--- src/rtl/calc_hist.sv ---
// Accumulator calculator with DEPTH-entry undo history, WIDTH-cycle shift-add multiplier and status flags.
// Optional build macro CALC_SAT_EN: ADD/SUB saturate to signed limits, MUL saturates to all-ones.
module calc_hist #(
  parameter int WIDTH = 16,
  parameter int DEPTH = 4
) (
  input  logic                         clk,
  input  logic                         btnu,
  input  logic                         btnd,
  input  logic                         btnl,
  input  logic                         btnc,
  input  logic                         btnr,
  input  logic [WIDTH-1:0]             sw,
  output logic [WIDTH-1:0]             led,
  output logic                         busy,
  output logic                         ovf,
  output logic                         err,
  output logic [$clog2(DEPTH+1)-1:0]   hcnt
);

  localparam int SHW   = $clog2(WIDTH);
  localparam int HW    = $clog2(DEPTH+1);
  localparam int CNT_W = $clog2(WIDTH);

  typedef enum logic {S_IDLE, S_MUL} state_t;

  state_t                 state_q, state_d;
  logic                   btnd_q;
  logic [WIDTH-1:0]       acc_q, acc_d;
  logic                   ovf_q, ovf_d;
  logic                   err_q, err_d;
  logic [HW-1:0]          hcnt_q, hcnt_d;
  logic [WIDTH-1:0]       hist_q [DEPTH];
  logic [WIDTH-1:0]       hist_d [DEPTH];
  logic [2*WIDTH-1:0]     mcand_q, mcand_d;
  logic [WIDTH-1:0]       mplier_q, mplier_d;
  logic [2*WIDTH-1:0]     prod_q, prod_d;
  logic [CNT_W-1:0]       cnt_q, cnt_d;

  logic                   exec;
  logic [2:0]             op;
  logic                   do_push;

`ifdef CALC_SAT_EN
  function automatic logic [WIDTH-1:0] sat_s(input logic [WIDTH-1:0] res, input logic ov,
                                             input logic neg);
    if (!ov) return res;
    return neg ? {1'b1, {(WIDTH-1){1'b0}}} : {1'b0, {(WIDTH-1){1'b1}}};
  endfunction

  function automatic logic [WIDTH-1:0] sat_u(input logic [WIDTH-1:0] res, input logic ov);
    return ov ? {WIDTH{1'b1}} : res;
  endfunction
`endif

  assign exec = btnd & ~btnd_q;
  assign op   = {btnl, btnc, btnr};

  logic signed [WIDTH-1:0] a_s, b_s, sum_s, diff_s;
  logic [2*WIDTH-1:0]      shl_full;
  logic                    add_ov, sub_ov;
  logic [WIDTH-1:0]        alu_res;
  logic                    alu_ovf;

  assign a_s      = acc_q;
  assign b_s      = sw;
  assign sum_s    = a_s + b_s;
  assign diff_s   = a_s - b_s;
  assign shl_full = {{WIDTH{1'b0}}, acc_q} << sw[SHW-1:0];
  // Signed overflow: result sign disagrees with what the operand signs allow.
  assign add_ov   = (a_s[WIDTH-1] == b_s[WIDTH-1]) && (sum_s[WIDTH-1]  != a_s[WIDTH-1]);
  assign sub_ov   = (a_s[WIDTH-1] != b_s[WIDTH-1]) && (diff_s[WIDTH-1] != a_s[WIDTH-1]);

  always_comb begin
    alu_res = '0;
    alu_ovf = 1'b0;
    case (op)
      3'b000: begin
`ifdef CALC_SAT_EN
        alu_res = sat_s(sum_s, add_ov, a_s[WIDTH-1]);
`else
        alu_res = sum_s;
`endif
        alu_ovf = add_ov;
      end
      3'b001: begin
`ifdef CALC_SAT_EN
        alu_res = sat_s(diff_s, sub_ov, a_s[WIDTH-1]);
`else
        alu_res = diff_s;
`endif
        alu_ovf = sub_ov;
      end
      3'b010: alu_res = acc_q & sw;
      3'b011: alu_res = acc_q | sw;
      3'b100: alu_res = acc_q ^ sw;
      3'b101: begin
        alu_res = shl_full[WIDTH-1:0];
        alu_ovf = |shl_full[2*WIDTH-1:WIDTH];
      end
      default: ;
    endcase
  end

  logic [2*WIDTH-1:0] mul_step;
  logic               mul_ov;
  logic [WIDTH-1:0]   mul_res;

  assign mul_step = prod_q + (mplier_q[0] ? mcand_q : '0);
  assign mul_ov   = |mul_step[2*WIDTH-1:WIDTH];
`ifdef CALC_SAT_EN
  assign mul_res  = sat_u(mul_step[WIDTH-1:0], mul_ov);
`else
  assign mul_res  = mul_step[WIDTH-1:0];
`endif

  always_comb begin
    state_d  = state_q;
    acc_d    = acc_q;
    ovf_d    = ovf_q;
    err_d    = 1'b0;
    hcnt_d   = hcnt_q;
    hist_d   = hist_q;
    mcand_d  = mcand_q;
    mplier_d = mplier_q;
    prod_d   = prod_q;
    cnt_d    = cnt_q;
    do_push  = 1'b0;
    case (state_q)
      S_IDLE: begin
        if (exec) begin
          if (op == 3'b110) begin
            state_d  = S_MUL;
            mcand_d  = {{WIDTH{1'b0}}, acc_q};
            mplier_d = sw;
            prod_d   = '0;
            cnt_d    = '0;
          end else if (op == 3'b111) begin
            if (hcnt_q != '0) begin
              for (int i = 0; i < DEPTH; i++)
                if (HW'(i + 1) == hcnt_q) acc_d = hist_q[i];
              hcnt_d = hcnt_q - HW'(1);
              ovf_d  = 1'b0;
            end else begin
              err_d = 1'b1;
            end
          end else begin
            acc_d   = alu_res;
            ovf_d   = alu_ovf;
            do_push = 1'b1;
          end
        end
      end
      S_MUL: begin
        prod_d   = mul_step;
        mcand_d  = mcand_q << 1;
        mplier_d = mplier_q >> 1;
        cnt_d    = cnt_q + CNT_W'(1);
        if (cnt_q == CNT_W'(WIDTH-1)) begin
          state_d = S_IDLE;
          acc_d   = mul_res;
          ovf_d   = mul_ov;
          do_push = 1'b1;
        end
      end
      default: state_d = S_IDLE;
    endcase
    // Push the pre-op accumulator; when full, the oldest entry falls off index 0.
    if (do_push) begin
      if (hcnt_q == HW'(DEPTH)) begin
        for (int i = 0; i < DEPTH-1; i++) hist_d[i] = hist_q[i+1];
        hist_d[DEPTH-1] = acc_q;
      end else begin
        for (int i = 0; i < DEPTH; i++)
          if (HW'(i) == hcnt_q) hist_d[i] = acc_q;
        hcnt_d = hcnt_q + HW'(1);
      end
    end
  end

  always_ff @(posedge clk) begin
    btnd_q <= btnd;
    if (btnu) begin
      state_q <= S_IDLE;
      acc_q   <= '0;
      ovf_q   <= 1'b0;
      err_q   <= 1'b0;
      hcnt_q  <= '0;
    end else begin
      state_q <= state_d;
      acc_q   <= acc_d;
      ovf_q   <= ovf_d;
      err_q   <= err_d;
      hcnt_q  <= hcnt_d;
    end
  end

  // History contents and multiplier datapath are qualified by hcnt/state, so they need no reset.
  always_ff @(posedge clk) begin
    hist_q   <= hist_d;
    mcand_q  <= mcand_d;
    mplier_q <= mplier_d;
    prod_q   <= prod_d;
    cnt_q    <= cnt_d;
  end

  assign led  = acc_q;
  assign busy = (state_q == S_MUL);
  assign ovf  = ovf_q;
  assign err  = err_q;
  assign hcnt = hcnt_q;

endmodule

--- config.mk ---
export PLATFORM = asap7
export DESIGN_NAME = calc_hist
export DESIGN_NICKNAME = d
export VERILOG_FILES = /design/src/rtl/calc_hist.sv
export SDC_FILE = /design/constraint.sdc
export NUM_CORES = 1
export LEC_CHECK = 0
export CAP_MARGIN = 20
export CORE_MARGIN = 1
export CORE_UTILIZATION = 45
export CORNER = WC
export DETAILED_ROUTE_END_ITERATION = 12
export DONT_BUFFER_PORTS = 1
export SETUP_SLACK_MARGIN = 10.0
export SLEW_MARGIN = 20
export SYNTH_ARGS = -nofsm -noshare
export SYNTH_HDL_FRONTEND = slang
export SYNTH_SLANG_ARGS = --single-unit
--- constraint.sdc ---
# times in ps, capacitances in fF
create_clock -name clk -period 1090 [get_ports clk]
set_input_delay 54.5 -clock clk [delete_from_list [all_inputs] [get_ports clk]]
set_output_delay 54.5 -clock clk [all_outputs]
set_load 1 [all_outputs]
# ---- Yosys cells after proc, flatten, opt, wreduce, memory -nomap -nowiden
# Index checks and enable logic that the tools add are counted.
# Widths: inputs -> output; s select.
dict set report word_totals {
  reg_bits 171
  latch_bits 0
  mem_bits_rw 0
  rom_bits 0
  inputBits 22
  output_inout_bits 22
  wordCells 124
  memories 0
}
dict set report op_classes {
  add_sub_neg 6
  n_mul 0
  n_div 0
  n_lt_le_gt_ge 0
  n_eq_ne 23
  n_shift 1
  mux 53
  bitwise_logic 8
  n_reduce_logical 19
}
# op n
set op_table {}
lappend op_table {{$mux 16} 15}
lappend op_table {{$mux 32} 5}
lappend op_table {{$pmux 32 s2} 2}
lappend op_table {{$pmux 16 s6} 1}
lappend op_table {{$mux 64} 1}
lappend op_table {{$pmux 16 s2} 2}
lappend op_table {{$add 32x32->32} 1}
lappend op_table {{$reduce_or 16->1} 2}
lappend op_table {{$shl 16x4->32} 1}
lappend op_table {{$mux 3} 7}
lappend op_table {{$add 16x16->16} 1}
lappend op_table {{$and 16x16->16} 1}
lappend op_table {{$or 16x16->16} 1}
lappend op_table {{$sub 16x16->16} 1}
lappend op_table {{$xor 16x16->16} 1}
lappend op_table {{$eq 3x3->1 const B} 5}
lappend op_table {{$mux 1} 13}
lappend op_table {{$reduce_and 2->1} 5}
lappend op_table {{$mux 4} 2}
lappend op_table {{$pmux 4 s2} 1}
lappend op_table {{$reduce_bool 2->1} 4}
lappend op_table {{$eq 2x3->1 const A} 2}
lappend op_table {{$eq 3x2->1 const B} 2}
lappend op_table {{$logic_not 3->1} 2}
lappend op_table {{other kinds (22)} 32}

# ---- Longest topological paths before layout
dict set report logic_depth {
  ltp_word 10
  mapped_depth 19
  ltp_nobuf 17
}

# ---- Least setup slack after synthesis
# OpenSTA, ideal clock, no wires.
dict set report synth_timing {
  kind {register to register}
  start {reg mplier_q[0]}
  end {reg ovf_q, in the netlist ovf}
  setup_time_ps 8.2
  arrival_time_ps 900.5
  required_ps 1081.8
  setup_slack_ps 181.3
  path_stages_with_launch 19
  path_buffers 6
  synth_period_minus_slack_ps 908.7
  path_cell_list {DFFHQNx1 > BUFx6f > BUFx3 > BUFx3 > BUFx2 > BUFx2 > OR3x1 > FAx1 > OA211x2 > OR4x1 > AO31x2 > AO21x1 > AO21x1 > AO32x1 > XNOR2x2 > AND5x1 > NAND3x1 > AO32x1 > BUFx3}
}
dict set report synth_via {
  elab_chain_len 5
}
# element line_no
set synth_lines {}
lappend synth_lines {{start: declaration} 36} ;# logic [WIDTH-1:0] mplier_q, mplier_d;
lappend synth_lines {{start signal: assignment} 202} ;# mplier_q <= mplier_d;
lappend synth_lines {{$mux 32} 109} ;# assign mul_step = prod_q + (mplier_q[0] ? mcand_q : '0);
lappend synth_lines {{$add 32x32->32} 109}
lappend synth_lines {{$reduce_or 16->1} 110} ;# assign mul_ov = |mul_step[2*WIDTH-1:WIDTH];
lappend synth_lines {{$mux 1} 159} ;# if (cnt_q == CNT_W'(WIDTH-1)) begin
lappend synth_lines {{$pmux 1 s2} 129} ;# case (state_q)
lappend synth_lines {{end signal: assignment} 192} ;# ovf_q <= ovf_d;
lappend synth_lines {{end: declaration} 30} ;# logic ovf_q, ovf_d;
# Every way passes these cells. The select of a mux whose other input is x is not followed.
# A chain may end at the register's enable or synchronous reset.

# ---- Final worst setup path
# Ends and elaborated chain as after synthesis.

==> flow_summary.ini <==
[logic_synthesis]
synth_top_area_cell = DFFHQNx1
netlist.area_leader.share = 0.234
syn_inst = 1775
synthXorXnorAreaFrac = 0.0793
synth_async_sr_flop_share = 0
synth_ff_type = DFFHQNx1
ys_ff_latch = 171
synth-simple-area-share = 0.209
synth-compound-area-share = 0.349
synthDistinctLibCells = 44
syn_avg_cell_area_um2 = 0.120
ys_warn_count = 1
synthAdderAreaFrac = 0.0412
syn_area_um2 = 213
synth_nets = 1802
synth_seq_area_share = 0.234
synth_comb_area_leader = compound AO/OA/AOI/OAI gates
synth_area_leaders = DFFHQNx1 (23%), AO21x1 (8.1%), XNOR2x2 (5.7%), BUFx2 (5.6%), NOR2x1 (4.6%)

[die]
die_h_um = 23.7
fp.dieW_um = 23.7
die_area_um2 = 564
core_area_um2 = 469
start_util = 0.454
ios = 44
fp-row-count = 80

[drt]
dr.first_iter.drc_count = 420
num_vias = 16600
wirelength_mm = 5.54
wirelength_m2_mm = 2.16
wire_per_inst_um = 2.98
wl_m3_mm = 2.72
drc = 0
wl_m4_um = 551
drtAntennaViolNets = 0
routed_via_density = 8.94
drtPass1Iterations = 4

[cts]
cts.sinks = 171
numCtsBuffers = 17
cts.reportedPaths.clkPinSlew_ps = 22
clock_latency_ps = 130
cts_max_level = 4
cts_tree = done
cts_buffer_depth = 2
cts_root_buffer = BUFx8

[sta]
holdWs_ps = 8.53
rsz0062_at_grt = false
fmax_mhz = 1140
fin_skew_ps = 23.1
setup_viol = 0
period_share = 0.802
finalHoldViolations = 0
tightestPinTransition_ps = 244
drv_slew = 0
slew_headroom = 0.236
fin_crit_ps = 874
tns_ps = 0
setup_ws_ps = 216

[power]
leakage_uw = 2.73
powerDensity_mw_per_mm2 = 3110
irDropWorstVdd_mv = 1.34

[final_layout]
num_antenna_cells = 0
nets = 1716
syn_to_final_growth_pct = 2.32
drive_above_1_share = 0.331
fin_area_um2 = 218

[global_route]
grt_pass1_wl_mm = 8.19
grt_pass1_vias = 14100
grt_max_degree = 60
grt_overflow = 0
gr-usage-all-layers = 0.117

[status]
outcome = completed

[setup_path]
crit_fanout = 45
worstPathRequired_ps = 1183
endpoint_kind = flip-flop
worstSetupPathType = flip-flop to flip-flop
critPathLaunchType = flip-flop
cp_data_arrival_time_ps = 967

[place]
io_buffers = 0
place_ws_ps = 250
gp_congestion = 0.607
placed_area_um2 = 207
dp_hpwl_mm = 3.93

[job]
drv_cap = 0

[worst_hold_path]
hp-class = primary input to flip-flop
sequential cells by signal, summed over array words and instances (netlist names):
name      flops
err           1
busy          1
prod_q       32
hist_q       64
mcand_q      32
mplier_q     16
ovf           1
cnt_q         4
led          16
hcnt          3
btnd_q        1
through the flow:
step | cells | util | total power, µW
2_1_floorplan | 1775 | - | 487
3_3_place_gp | 1788 | 0.441 | 500
3_5_place_dp | 1788 | 0.441 | 501
4_1_cts | 1862 | 0.464 | 677
5_1_grt | 1862 | 0.464 | 698
6_report | 1862 | 0.464 | 677
power breakdown:
part           internal, µW  total [µW]  switching [µW]  leakage [µW]
Sequential              207         263            55.6         0.494
Combinational           131         242             108          2.08
Clock                   103         173            70.2         0.157
Total                   441         677             234          2.73
layout make-up:
cell class	instances	area, µm²
Sequential cell	171	49.9
Clock inverter	11	1.79
Inverter	133	5.88
Timing Repair Buffer	65	4.86
Multi-Input combinational cell	1301	144
Fill cell	2320	251
Clock buffer	21	6.27
Tap cell	160	4.67
cells in the final DEF, fill, tap and decap left out, types with 10 or more instances in the layout:
master / netlist / layout
AND2x2: 91 / 91
AND3x1: 57 / 57
AND4x1: 11 / 11
AO21x1: 197 / 197
AO221x1: 35 / 35
AO31x2: 14 / 14
AO32x1: 58 / 58
AOI211x1: 10 / 10
AOI21x1: 68 / 68
BUFx16f: 0 / 16
BUFx2: 163 / 61
DFFHQNx1: 171 / 169
INVx1: 132 / 131
MAJx2: 59 / 59
NAND2x1: 75 / 75
NOR2x1: 111 / 111
OA211x2: 47 / 47
OA21x2: 74 / 74
OA22x2: 19 / 19
OAI21x1: 61 / 61
OAI22x1: 23 / 23
OR2x2: 36 / 36
OR3x1: 80 / 80
OR4x1: 16 / 16
XNOR2x2: 75 / 75
XOR2x2: 28 / 28
final timing paths:
kind	slack, ps	depth (start not counted)	to	from
hold reg to reg	87	2	mplier_q[11]$_DFFE_PP_	mplier_q[12]$_DFFE_PP_
setup / recovery	216	12	ovf$_SDFFE_PP0P_	mplier_q[0]$_DFFE_PP_
hold / removal	9	4	mplier_q[4]$_DFFE_PP_	sw[4]
setup reg to reg	216	12	ovf$_SDFFE_PP0P_	mplier_q[0]$_DFFE_PP_
cells by family after synthesis:
logic type	Yosys count
fa+ha+maj	64
simple gates	493
flops	171
compound gates	639
buf+inv	303
xor+xnor	105
repair_timing:
action | CTS | global route
hold buffers | 42 | 0
setup buffers | 0 | 0
hold endpoints to repair | 30 | 0
resized for setup | 0 | 0
setup endpoints to repair | 0 | 0
per-layer routing:
layer | vias up | share of wire | track usage
M7 | - | 0 | 0
M6 | 0 | 0.0014 | 0.00175
M5 | 2 | 0.019 | 0.0232
M3 | 1044 | 0.49 | 0.233
M1 | 6115 | - | -
M2 | 9387 | 0.39 | 0.278
M4 | 99 | 0.099 | 0.0350
critical path: stages, from the launching register on:
cell and delay, ps:
DFFHQNx3 160, BUFx5 115, BUFx2 110, AO21x1 47, AO31x2 36, AND2x2 37
AND4x1 53, AO21x1 39, AO32x1 40, XNOR2x2 59, AND5x1 39, NAND3x1 27
AO32x1 38
cell usage after synthesis, types with 7 or more instances:
library cell / instances
MAJx2: 59
AO21x1: 197
NOR2x1: 111
NAND2x1: 75
OAI22x1: 23
DFFHQNx1: 171
BUFx2: 163
AO31x2: 14
AO32x1: 58
AND3x1: 57
XOR2x2: 28
NAND3x1: 7
OR3x1: 80
OA22x2: 19
OAI21x1: 61
OA31x2: 7
AO22x1: 7
AOI21x1: 68
AO221x1: 35
AOI211x1: 10
OR4x1: 16
AND4x1: 11
INVx1: 132
AND2x2: 91
OA21x2: 74
OA211x2: 47
OR2x2: 36
XNOR2x2: 75
Note: power is estimated with default switching activity, not from simulation.
